**src/rtl/mux_nto1_rr.sv**
```systemverilog
// mux_nto1_rr: N:1 selector with registered output, valid/ready handshakes, index or round-robin mode.
// Optional MUX_LOCK_EN adds per-channel lock requests that hold the round-robin grant on one channel.
module mux_nto1_rr #(
  parameter int WIDTH = 32,
  parameter int N = 4,
  localparam int SELW = (N > 2) ? $clog2(N) : 1
) (
  input  logic               clk,
  input  logic               rst_n,
  input  logic               mode_i,
  input  logic [SELW-1:0]    sel_i,
  input  logic [N*WIDTH-1:0] in_data_i,
  input  logic [N-1:0]       in_valid_i,
`ifdef MUX_LOCK_EN
  input  logic [N-1:0]       in_lock_i,
`endif
  output logic [N-1:0]       in_ready_o,
  output logic [WIDTH-1:0]   out_data_o,
  output logic [SELW-1:0]    out_ch_o,
  output logic               out_valid_o,
  input  logic               out_ready_i
);
  typedef enum logic {EMPTY, FULL} state_t;
  state_t state_q, state_d;
  logic [WIDTH-1:0] data_q, data_d;
  logic [SELW-1:0] ch_q, ch_d, ptr_q, ptr_d, gidx;
  logic [N-1:0] gnt, rr_gnt, sel_gnt;
  logic [WIDTH-1:0] ch_data [N];
  logic load, xfer;
  for (genvar k = 0; k < N; k++) begin : g_ch
    assign ch_data[k] = in_data_i[k*WIDTH +: WIDTH];
  end
  // Scan backwards so the first valid channel at or after p (mod N) wins.
  function automatic logic [N-1:0] rr_pick(input logic [N-1:0] v, input logic [SELW-1:0] p);
    rr_pick = '0;
    for (int i = N-1; i >= 0; i--) begin
      int j;
      j = (int'(p) + i) % N;
      if (v[j]) begin
        rr_pick = '0;
        rr_pick[j] = 1'b1;
      end
    end
  endfunction
  always_comb begin
    sel_gnt = '0;
    if (int'(sel_i) < N) sel_gnt[sel_i] = in_valid_i[sel_i];
  end
`ifdef MUX_LOCK_EN
  logic locked_q, locked_d;
  logic [SELW-1:0] lock_ch_q, lock_ch_d;
  logic [N-1:0] lock_gnt;
  always_comb begin
    lock_gnt = '0;
    lock_gnt[lock_ch_q] = 1'b1;
  end
  assign rr_gnt = locked_q ? lock_gnt : rr_pick(in_valid_i, ptr_q);
  assign locked_d = !mode_i ? 1'b0 : (xfer ? in_lock_i[gidx] : locked_q);
  assign lock_ch_d = (xfer && mode_i) ? gidx : lock_ch_q;
  always_ff @(posedge clk or negedge rst_n)
    if (!rst_n) begin
      locked_q <= 1'b0;
      lock_ch_q <= '0;
    end else begin
      locked_q <= locked_d;
      lock_ch_q <= lock_ch_d;
    end
`else
  assign rr_gnt = rr_pick(in_valid_i, ptr_q);
`endif
  assign gnt = mode_i ? rr_gnt : sel_gnt;
  assign load = (state_q == EMPTY) || out_ready_i;
  assign in_ready_o = rst_n ? (gnt & {N{load}}) : '0;
  assign xfer = |(in_valid_i & in_ready_o);
  always_comb begin
    gidx = '0;
    for (int i = 0; i < N; i++)
      if (gnt[i]) gidx = SELW'(i);
  end
  always_comb begin
    state_d = xfer ? FULL : (out_ready_i ? EMPTY : state_q);
    data_d = xfer ? ch_data[gidx] : data_q;
    ch_d = xfer ? gidx : ch_q;
    ptr_d = (xfer && mode_i) ? ((gidx == SELW'(N-1)) ? '0 : gidx + 1'b1) : ptr_q;
  end
  always_ff @(posedge clk or negedge rst_n)
    if (!rst_n) begin
      state_q <= EMPTY;
      data_q <= '0;
      ch_q <= '0;
      ptr_q <= '0;
    end else begin
      state_q <= state_d;
      data_q <= data_d;
      ch_q <= ch_d;
      ptr_q <= ptr_d;
    end
  assign out_valid_o = (state_q == FULL);
  assign out_data_o = data_q;
  assign out_ch_o = ch_q;
endmodule

```
**config.mk**
```make
export PLATFORM = ihp-sg13g2
export DESIGN_NAME = mux_nto1_rr
export DESIGN_NICKNAME = d
export VERILOG_FILES = /design/src/rtl/mux_nto1_rr.sv
export SDC_FILE = /design/constraint.sdc
export NUM_CORES = 1
export LEC_CHECK = 0
export BUFFER_PORTS_ARGS = -buffer_cell sg13g2_buf_2
export CORE_MARGIN = 18
export CORE_UTILIZATION = 35
export CTS_CLUSTER_SIZE = 5
export DETAILED_ROUTE_END_ITERATION = 7
export HOLD_SLACK_MARGIN = 0.08
export PLACE_DENSITY = 0.72
export SYNTH_ARGS = -nofsm -noshare
export SYNTH_HDL_FRONTEND = slang
export SYNTH_SLANG_ARGS = --single-unit
```
**constraint.sdc**
```tcl
create_clock -name clk -period 1.8 [get_ports clk]
set_input_delay 0.09 -clock clk [delete_from_list [all_inputs] [get_ports clk]]
set_output_delay 0.09 -clock clk [all_outputs]
set_load 0.01 [all_outputs]
```
* After elaboration in Yosys (flattened, before gate mapping)
Cells that the tools add are included.
Operators by class: add/subtract/negate cells 4, $mul 0, div/mod/pow operators 0, magnitude comparators 11, eq/ne operators 1, shifts and indexed selects 0, mux-type cells 38, bitwise operators 8, reduce and logical (&&, ||, !) cells 12
Operators with widths (number):
- $bmux 32 s2 | 1
- $mux 32 | 2
- $mux 4 | 6
- $mux 1 | 16
- $and 4x4->4 | 3
- $lt 3x4->1 const B | 3
- $bmux 1 s2 | 5
- $demux 1 s2 | 5
- $ge 3x1->1 const B | 3
- $logic_and 1x1->1 | 6
- $lt 2x3->1 const B | 2
- $mux 2 | 3
- $reduce_or 2->1 | 3
- $add 2x1->2 const B | 2
- $add 2x2->2 const B | 2
- $ge 2x1->1 const B | 2
- $reduce_or 4->1 | 1
- $and 1x1->1 const A | 3
- $ge 3x3->1 const B | 1
- $not 2->3 | 1
- $eq 2x2->1 const B | 1
- $reduce_bool 2->1 | 1
- $logic_or 1x1->1 | 1
- $not 1->1 | 1
Word-level totals: register bits 37, bits in latches 0, RAM bits 0, ROM bits 0, word-level logic and storage cells 78, memories 0

* Depth between registers and ports, before layout
Gate-level depths: netlist (run 1).
word-level depth 19, gate-level depth with buffers 10

* Least setup slack after synthesis (run 1)
OpenSTA, ideal clock, no wires.
path kind register -> register, start register ptr_q[0], end register data_q[11], in the netlist out_data_o[11], setup time 123 ps, arrival time 1166 ps, required time 1677 ps, path slack 511 ps, stages on the path, launching flop included 11, path buffers 4, clock period less this slack 1289 ps, cells stage by stage dfrbpq_1 > nand3b_1 > o21ai_1 > a221oi_1 > buf_2 > and4_1 > buf_2 > nand2b_1 > buf_8 > buf_8 > o21ai_1
Between the ends: longest elaborated chain between the ends 19, elaborated cells on any way between the ends 56
Ends and longest elaborated chain:
- start: declaration | RTL line 26 | logic [SELW-1:0] ch_q, ch_d, ptr_q, ptr_d, gidx;
- start signal: assignment | RTL line 96 | ptr_q <= ptr_d;
- $add 2x2->2 | RTL line 38 | j = (int'(p) + i) % N;
- $reduce_or 2->1 (no source line)
- $and 1x1->1 (no source line)
- $lt 3x4->1 (implied by the code) or $ge 3x1->1 (tied branches) | RTL line 41 | rr_pick[j] = 1'b1;
- $logic_and 1x1->1 (implied by the code) | RTL line 41
- $mux 1 (implied by the code) | RTL line 41
- $demux 1 s2 | RTL line 41
- $mux 4 (3 in series) | RTL line 39 | if (v[j]) begin
- $mux 4 * | RTL line 39
- $mux 4 * | RTL line 71 | assign gnt = mode_i ? rr_gnt : sel_gnt;
- $mux 1 | RTL line 78 | if (gnt[i]) gidx = SELW'(i);
- $mux 2 (2 in series) | RTL line 78
- $not 2->3 (implied by the code) | RTL line 82 | data_d = xfer ? ch_data[gidx] : data_q;
- $bmux 32 s2 | RTL line 82
- $mux 32 (implied by the code) (2 in series) | RTL line 82
- end signal: assignment | RTL line 94 | data_q <= data_d;
- end: declaration | RTL line 25 | logic [WIDTH-1:0] data_q, data_d;
Every way passes the cells marked *; elsewhere a longest branch is shown, timed or not. The select of a mux whose other input is x is not followed. A chain may end at the register's enable or synchronous reset.

* Final worst setup path (run 1)
start register ptr_q[0], end register data_q[14], in the netlist out_data_o[14]
Same word-level chain as after synthesis.

==> results.yml, run 1 <==
sta:
  tns_ns: 0
  drv_fanout: 0
  maxSlewHeadroom_pct: 90.5
  setup_viol: 0
  final_max_slew_viol_count: 0
  min_period_over_period_pct: 92.5
  worstMarginPinSlew_ns: 0.239
  clock_skew_ns: 0.00284
  rsz0062_at_grt: "false"
  period_needed_ns: 1.66
  fmax_mhz: 601
  hold_viol_final: 0
synth:
  yosysWarnings: 1
  avgSynthCellArea_um2: 13.9
  synth.area.top_cells: "dfrbpq_1 (37%), o21ai_1 (19%), mux2_1 (12%)"
  seq_area_frac_synth_pct: 37.5
  syn_nets: 485
  synth-main-ff-cell: "dfrbpq_1"
  synth_top_area_share_pct: 37.5
  synth_most_common_cell: "o21ai_1"
  ys_seq_elements: 37
  synthTopCellsByCount: "o21ai_1 (103), nor2_1 (39), inv_1 (38), dfrbpq_1 (37), a22oi_1 (34)"
  netlist_area_um2: 4840
  synthCells: 347
  synth_top_area_cell: "dfrbpq_1"
  yosysUniqueCellTypes: 21
layout:
  fillers: 814
  antenna_cells: 0
  syn_to_final_growth_pct: 38.0
  multi_input_area_um2: 2520
  seq_area_um2: 1810
  final_nets: 691
  fin_util_pct: 50.3
  layout-drive-gt1-share_pct: 35.0
floorplan:
  coreArea_um2: 13300
  tap_cells: 0
  ios: 177
  die_w_um: 154
  start_util_pct: 36.4
  die-area_um2: 23600
  rows: 30
  die_h_um: 154
worst_setup_path:
  critPathMaxStageDelay_ns: 0.24
  crit_slowest_cell: "dfrbpq_1"
  critical_path.top_delay_family: "buffers and inverters"
  cp-start-kind: "flop"
  cp_cell_sequence: "nand3b_1 -> o21ai_1 -> a221oi_1 -> buf_2 -> buf_2 -> buf_2 -> mux2_1 -> o21ai_1 -> o21ai_1"
  path_class: "reg -> reg"
  cp_max_fo: 8
  crit_required_ns: 1.91
  end_kind: "flop"
  arrival_ns: 1.78
  cp_num_buf_inv: 3
cts:
  h-tree-depth: 3
  clock-sinks: 37
  clkLatencyLatePin_ns: 0.23
  cts_resized: 0
  tritoncts: "built"
  cts_buffer_depth: 2
  clk_pin_slew_ns: 0.04
  cts_buffers: 9
  cts_root_buffer: "buf_4"
global_routing:
  gr-total-overflow: 0
  grt_pass1_vias: 3204
  antenna_found_initial: 0
  grt_usage_pct: 8.35
  grt_first_pass_wirelength_mm: 22.1
  grt_max_degree: 9
job:
  maxCapViolCount: 0
detailed_routing:
  drtIter0Drc: 166
  route.detailed.drc: 0
  vias_per_cell: 5.70
  detail_route.wl_per_cell_um: 27.1
  dr_total_vias: 3159
  dr.pass1.iters: 4
  drt_wl_total_mm: 15.0
  ant_nets: 0
power:
  ir_drop_uv: 13000
  p_total_mw: 3.60
  p_leak_nw: 450
  p_per_area_nw_per_um2: 540
place:
  routabilityCongestion: 0.590
  dp_hpwl_mm: 12.8
  portBuffers: 176
worst_hold_path:
  hp-class: "in -> reg"
status:
  status: "finished clean"
[flip-flops by register name (all words and copies together), names as in the netlist]
name,flops
out_valid_o,1
ptr_q,2
out_data_o,32
out_ch_o,2
[per-stage QoR]
step	setup WS, ns	cell area (µm²)	hold slack [ns]	cells
final	0.135	6680	0.138	554
after floorplan	0.511	4840	0.187	347
after global routing	0.00767	6680	0.117	554
after detailed placement	0.142	6500	0.284	540
after global placement	0.248	6500	0.280	540
after CTS	0.139	6660	0.0831	553
[per-layer routing]
metal   GRT usage [%]  routed length [µm]  up-vias
Metal5              0                   6        -
Metal4              0                 399        2
Metal3           12.7                6350       87
Metal2           21.9                8230     1418
Metal1              -                   -     1652
[kinds of logic after synthesis]
logic type,synth area share [%]
buffers and inverters,10.5
AO/OA/AOI/OAI,28.9
AND/OR/NAND/NOR,10.8
multiplexers,12.4
flip-flops,37.5
[worst register-to-register path, stage delays in order, from the launching register on]
cell and delay, ns:
dfrbpq_1 0.24, nand3b_1 0.10, o21ai_1 0.05, a221oi_1 0.24, buf_2 0.19, buf_2 0.18, buf_2 0.19, mux2_1 0.19
o21ai_1 0.10, o21ai_1 0.07
[worst paths after layout]
path                                                 start                    endpoint  slack [ns]  cells past startpoint
worst max-delay path                  ptr_q[0]$_DFFE_PN0P_  out_data_o[14]$_DFFE_PN0P_        0.14                      9
worst min-delay path                         in_data_i[39]   out_data_o[7]$_DFFE_PN0P_        0.14                      5
worst max register to register        ptr_q[0]$_DFFE_PN0P_  out_data_o[14]$_DFFE_PN0P_        0.14                      9
worst min register to register  out_data_o[11]$_DFFE_PN0P_  out_data_o[11]$_DFFE_PN0P_        0.29                      2
max in group asynchronous                            rst_n  out_data_o[23]$_DFFE_PN0P_        0.62                      5
min in group asynchronous                            rst_n  out_data_o[25]$_DFFE_PN0P_        0.46                      2
[power breakdown]
group / internal [mW] / total, mW / switching [mW]
sequential: 1.65 / 1.79 / 0.145
clock: 0.188 / 0.378 / 0.190
combinational: 0.647 / 1.43 / 0.786
[final cells by class]
class,count,share of cell area [%]
multi-input cells,241,37.7
repair buffers,225,29.7
flip-flops and latches,37,27.2
inverters,39,3.21
clock buffers,9,1.96
clock inverters,3,0.245
[layout by cell type, fill, tap and decap left out, types with 3 or more instances in the layout]
cell type    n
nor2_1      39
a22oi_1     34
dfrbpq_1    37
nand2b_1     8
o21ai_1    103
nor2b_1      3
inv_1       41
buf_4        9
nand2_1      5
nand3b_1     3
buf_2      184
mux2_1      33
a221oi_1     4
buf_1       39
[what timing repair did]
action                     in CTS  in global routing
hold buffers                    1                  1
setup buffers                   0                  0
hold endpoints to repair        1                  2
setup endpoints to repair       0                  1
(Power assumes the default switching activity.)
==> inputs of run 2 (changes only) <==
ABC_AREA = 1   (was unset)
CELL_PAD_IN_SITES_DETAIL_PLACEMENT = 1   (was unset)
CELL_PAD_IN_SITES_GLOBAL_PLACEMENT = 1   (was unset)
CORE_UTILIZATION = 33   (was 35)
PLACE_DENSITY = 0.86   (was 0.72)
clock period = 1.45 ns   (was 1.8 ns; I/O delays follow)
==> run 2 against run 1 <==
  * The run now ends with setup timing unresolved
  * Clock skew shrank 0.0012 ns
  * Count of clock-buffer cells in the layout is the same
  * Register-to-register slack got worse by 0.38 ns
  * Sequential share of layout area down 8.8 points
  * Critical path depth grew 8
  * Synthesized cell count is 63% higher
  * Fmax fell by 1.6%
  * Utilization down 0.36 points
  * Synthesized area grew 38%
  * Final cell count grew 53%
  * Critical endpoint is now ptr_q[0]$_DFFE_PN0P_
  * Largest power group is now combinational logic
  * Highest routed layer is now Metal4
==> results.yml, run 2 <==
sta:
  fin_ws_ns: -0.242
  tns_ns: -8.34
  rsz0062_at_grt: "true"
  worstMarginPinSlew_ns: 0.237
  final_max_slew_viol_count: 0
  maxSlewHeadroom_pct: 90.6
  drv_fanout: 0
  whs_ns: 0.152
  setup_viol: 39
  fmax_mhz: 591
  min_period_over_period_pct: 117
  clock_skew_ns: 0.00163
  hold_viol_final: 0
  period_needed_ns: 1.69
layout:
  largest_register_ffs: 32
  final_nets: 982
  final_common_cell: "nand2_1"
  layout_common_cells: "nand2_1 (248), buf_2 (194), nand2_2 (158)"
  finalNonFillerCells: 845
  syn_to_final_growth_pct: 48.0
  layout-drive-gt1-share_pct: 50.9
  antenna_cells: 0
detailed_routing:
  dr.pass1.iters: 4
  vias_per_cell: 5.17
  drtIter0Drc: 260
  ant_nets: 0
  route.detailed.drc: 0
  dr_total_vias: 4365
  drt_wl_total_mm: 22.1
  detail_route.wl_per_cell_um: 26.1
worst_setup_path:
  crit_required_ns: 1.50
  ff2ff_path_depth: 17
  path_class: "reg -> reg"
  end_kind: "flop"
  cp_max_fo: 6
  cp-start-kind: "flop"
  worstReg2RegEnd: "ptr_q[0]$_DFFE_PN0P_"
  arrival_ns: 1.74
  r2r_slack_ns: -0.24
  r2r_start: "ptr_q[0]$_DFFE_PN0P_"
synth:
  synth-main-ff-cell: "dfrbpq_1"
  synth_most_common_cell: "nand2_1"
  yosysUniqueCellTypes: 24
  netlist_area_um2: 6680
  yosysWarnings: 1
  ys_seq_elements: 37
  synth_top_area_cell: "nand2_1"
  synthCells: 567
  seq_area_frac_synth_pct: 27.1
  synthTopCellsByCount: "nand2_1 (307), nand2_2 (99), nand3_1 (43), dfrbpq_1 (37), buf_2 (15)"
  synth_top_area_share_pct: 33.4
  avgSynthCellArea_um2: 11.8
  synth.area.top_cells: "nand2_1 (33%), dfrbpq_1 (27%), nand2_2 (16%)"
  syn_nets: 705
cts:
  tritoncts: "built"
  clk_pin_slew_ns: 0.03
  clkLatencyLatePin_ns: 0.17
  h-tree-depth: 3
  cts_buffers: 9
  cts_root_buffer: "buf_8"
  cts_buffer_depth: 2
  clock-sinks: 37
global_routing:
  gr-total-overflow: 0
  antenna_found_initial: 0
  grt_max_degree: 9
  grt_first_pass_wirelength_mm: 32.2
  grt_pass1_vias: 4667
  grt_usage_pct: 8.96
power:
  ir_drop_uv: 13000
  p_total_mw: 7.24
  p_leak_nw: 605
  p_per_area_nw_per_um2: 733
worst_hold_path:
  min_from: "mode_i"
  worst_hold_path.endpoint: "ptr_q[1]$_DFFE_PN0P_"
  whs_path_depth: 3
  hp-class: "in -> reg"
floorplan:
  rows: 37
  die_w_um: 178
  die_h_um: 178
  ios: 177
  coreArea_um2: 19800
  start_util_pct: 33.7
  tap_cells: 0
  die-area_um2: 31800
place:
  routabilityCongestion: 0.595
  placed_cells: 800
  portBuffers: 176
  place_ws_ns: -0.226
  dp_hpwl_mm: 17.3
job:
  maxCapViolCount: 0
status:
  status: "complete, but fails checks"
  violations: "setup timing"
==> run 2: changes by cell type after synthesis, sizes merged, moves of 4 or more <==
cell    change
nor2       -33
a22oi      -34
buf         +9
nand2     +401
mux2       -33
a221oi      -4
nand3      +43
o21ai      -97
nand2b      -6
inv        -25
==> run 2: kinds of logic (layout without fill, tap and decap cells) <==
logic type	count (synthesis)	after routing	synth area share [%]
and+or+nand+nor	466	466	57.9
buffers and inverters	53	331	13.3
DFF	37	37	27.1
AOI/OAI and AO/OA	10	10	1.44
xor gates and xnor gates	1	1	0.217
==> run 2: where the power goes <==
| part | total (mW) | internal, mW | switching, mW |
|---|---|---|---|
| clock | 0.754 | 0.461 | 0.292 |
| combinational | 4.22 | 2.16 | 2.06 |
| sequential | 2.27 | 2.05 | 0.226 |
==> run 2: through the flow <==
step                      area [µm²]  utilization (%)
after global routing            9880             49.9
after CTS                       9680             48.9
after detailed placement        8660             43.7
after global placement          8660             43.7
final                           9880             49.9
after floorplan                 6680                -
==> run 2: critical path, stage by stage (launching register included) <==
cell and delay, ns:
dfrbpq_2 0.23, buf_2 0.10, nand2_2 0.06, inv_2 0.05, nand2_1 0.06, nand3_1 0.07
buf_2 0.10, buf_1 0.08, nand2b_1 0.09, nand2_2 0.06, nand3_1 0.06, buf_1 0.09
nand3_1 0.13, buf_8 0.14, buf_8 0.08, nand2_2 0.05, nand2_2 0.07, nand2_2 0.04
==> run 2: worst max path at each step <==
stage	startpoint	endpoint	slack (ns)	cells past startpoint
5_1_grt	ptr_q[0]$_DFFE_PN0P_	ptr_q[0]$_DFFE_PN0P_	-0.37	18
3_5_place_dp	ptr_q[0]$_DFFE_PN0P_	out_data_o[22]$_DFFE_PN0P_	-0.23	18
2_1_floorplan	ptr_q[0]$_DFFE_PN0P_	out_data_o[2]$_DFFE_PN0P_	0.04	17
3_3_place_gp	ptr_q[0]$_DFFE_PN0P_	out_data_o[22]$_DFFE_PN0P_	-0.13	18
6_report	ptr_q[0]$_DFFE_PN0P_	ptr_q[0]$_DFFE_PN0P_	-0.24	17
4_1_cts	ptr_q[0]$_DFFE_PN0P_	out_data_o[13]$_DFFE_PN0P_	-0.11	19
==> run 2: area by class of cell <==
type | instances | area (µm²)
fill | 1545 | 9920
clock buffer | 9 | 212
timing repair buffer | 305 | 3550
inverter | 14 | 90.7
sequential | 37 | 1820
multi-input combinational | 477 | 4190
clock inverter | 3 | 16.3
==> run 2: per-layer routing <==
metal / GRT usage (%) / vias up / wire length, µm
Metal1: - / 2314 / -
Metal5: 0 / - / 0
Metal3: 13.0 / 75 / 8700
Metal2: 24.1 / 1976 / 12800
Metal4: 0 / 0 / 540
==> run 2: repair_timing <==
action                                  4_1_cts  5_1_grt
pin swaps                                    13       12
setup buffers                                29        4
endpoints found under the setup margin       36       41
hold buffers                                  1        0
endpoints found under the hold margin         1        0
gates resized for setup                      92       27
==> inputs of run 3 (changes only) <==
CELL_PAD_IN_SITES_DETAIL_PLACEMENT = unset   (was 1)
CELL_PAD_IN_SITES_GLOBAL_PLACEMENT = unset   (was 1)
CORE_UTILIZATION = 35   (was 33)
PLACE_DENSITY = 0.69   (was 0.86)
==> run 3 against run 2 <==
  * The flow still finishes with violations (setup timing)
  * Die area fell by 4.6%
  * Design area fell by 3.8%
  * Sequential power barely moved
  * Sequential share of layout area rose by 0.72 points
  * Clock power fell by 37%
  * Final cell count fell by 1.8%
  * Worst hold slack got worse by 0.046 ns
  * Global-route usage fell by 1.2 points
  * Non-clock buffer count fell by 15
  * Combinational power fell by 7.6%
  * Register-to-register slack improved by 0.11 ns
  * Fmax rose by 7.1%
  * Highest routed layer unchanged
==> results.yml, run 3 (synthesis results as in run 2) <==
worst_setup_path:
  critPathMaxStageDelay_ns: 0.22
  path_class: "reg -> reg"
  crit_required_ns: 1.56
  r2r_start: "ptr_q[0]$_DFFE_PN0P_"
  critPathLaunch: "ptr_q[0]$_DFFE_PN0P_"
  end_kind: "flop"
  crit_slowest_cell: "dfrbpq_2"
  cp_common_cell: "nand2_2"
  cp_max_fo: 8
  ff2ff_path_depth: 19
  cp_cell_sequence: "buf_8 -> nor2_2 -> nand2_2 -> nand2_2 -> nor2_2 -> nand2_2 -> nand2_2 -> nand2_2 -> nand2_2 -> nand2_2 -> buf_1 -> nand2_2 -> inv_4 -> buf_8 -> buf_16 -> nand2_1 -> nand2_2 -> nand2_2 -> nand2_2"
  arrival_ns: 1.69
  cp-start-kind: "flop"
layout:
  syn_to_final_growth_pct: 42.4
  layout_common_cells: "nand2_1 (260), buf_2 (193), nand2_2 (146)"
  layout-drive-gt1-share_pct: 49.2
  stdcell_area_um2: 9510
  final_common_cell: "nand2_1"
  fin_util_pct: 50.7
  largest_register_ffs: 32
  antenna_cells: 0
  final_nets: 967
global_routing:
  grt_max_degree: 9
  grt_first_pass_wirelength_mm: 27.3
  antenna_found_initial: 0
  grt_usage_pct: 7.76
  grt_pass1_vias: 4168
  gr-total-overflow: 0
floorplan:
  start_util_pct: 35.6
  tap_cells: 0
  coreArea_um2: 18700
  die_w_um: 174
  ios: 177
  die_h_um: 174
  rows: 36
  die-area_um2: 30300
sta:
  setup_viol: 39
  fmax_mhz: 633
  min_period_over_period_pct: 109
  worstMarginPinSlew_ns: 0.249
  clock_skew_ns: 0.00346
  hold_viol_final: 0
  maxSlewHeadroom_pct: 90.1
  fin_ws_ns: -0.130
  drv_fanout: 0
  period_needed_ns: 1.58
  rsz0062_at_grt: "true"
  final_max_slew_viol_count: 0
worst_hold_path:
  hp-class: "in -> reg"
  whs_path_depth: 4
  min_from: "mode_i"
power:
  p_leak_nw: 647
  p_total_mw: 6.61
  ir_drop_uv: 15300
  p_per_area_nw_per_um2: 695
detailed_routing:
  route.metal3.wl_mm: 7.73
  ant_nets: 0
  drt_wl_total_mm: 17.7
  route.metal4.wl_um: 292
  detail_route.wl_per_cell_um: 21.3
  drtIter0Drc: 159
  dr.pass1.iters: 4
  wl_metal2_mm: 9.66
  route.detailed.drc: 0
  dr_total_vias: 4025
  vias_per_cell: 4.85
place:
  routabilityCongestion: 0.566
  dp_hpwl_mm: 14.7
  portBuffers: 176
  place_area_um2: 8710
cts:
  h-tree-depth: 3
  clock-sinks: 37
  cts_buffers: 9
  cts_buffer_depth: 2
  clk_pin_slew_ns: 0.04
  cts_root_buffer: "buf_4"
  clkLatencyLatePin_ns: 0.22
  tritoncts: "built"
job:
  maxCapViolCount: 0
status:
  violations: "setup timing"
  status: "complete, but fails checks"
==> run 3: per-stage QoR <==
stage	std cells	setup slack [ns]	TNS (ns)	hold WS [ns]
after floorplan	567	0.0405	0	0.154
after global routing	830	-0.249	-8.83	0.0896
after CTS	820	-0.0795	-2.33	0.0882
final	830	-0.130	-3.70	0.105
after global placement	799	-0.0826	-1.43	0.247
after detailed placement	799	-0.118	-2.76	0.247
==> run 3: critical path: cells and delay by family (launching register included) <==
kind / cells / cell delay, ns
flip-flops: 1 / 0.22
buffers and inverters: 5 / 0.41
AND/OR/NAND/NOR: 14 / 0.84
==> run 3: where the power goes <==
group          switching, mW  internal (mW)
sequential             0.200           2.04
clock                  0.241          0.234
combinational           1.89           2.01
total                   2.33           4.28
==> run 3: area by class of cell <==
type	instances	area, µm²
Inverter	14	90.7
Timing Repair Buffer	290	3300
Clock buffer	9	131
Multi-Input combinational cell	477	4160
Sequential cell	37	1820
Clock inverter	3	16.3
Fill cell	1182	9240
==> run 3: final timing paths <==
path	end	slack (ns)
setup / recovery	out_data_o[4]$_DFFE_PN0P_	-0.13
hold / removal	ptr_q[1]$_DFFE_PN0P_	0.11
setup reg to reg	out_data_o[4]$_DFFE_PN0P_	-0.13
hold reg to reg	out_data_o[20]$_DFFE_PN0P_	0.29
max in group asynchronous	out_data_o[18]$_DFFE_PN0P_	0.68
min in group asynchronous	out_data_o[11]$_DFFE_PN0P_	0.20
==> run 3: layer usage <==
layer | up-vias | global-route usage (%) | share of wire [%]
Metal1 | 2282 | - | -
Metal2 | 1695 | 19.3 | 55
Metal3 | 48 | 12.5 | 44
Metal4 | 0 | 0 | 1.7
Metal5 | - | 0 | 0
==> run 3: timing repair <==
| action | CTS | global route |
|---|---|---|
| setup buffers | 7 | 12 |
| endpoints found under the setup margin | 36 | 41 |
| endpoints found under the hold margin | 3 | 0 |
| gates cloned | 0 | 0 |
| resized for setup | 14 | 76 |
| pin swaps | 28 | 23 |
| hold buffers | 2 | 0 |
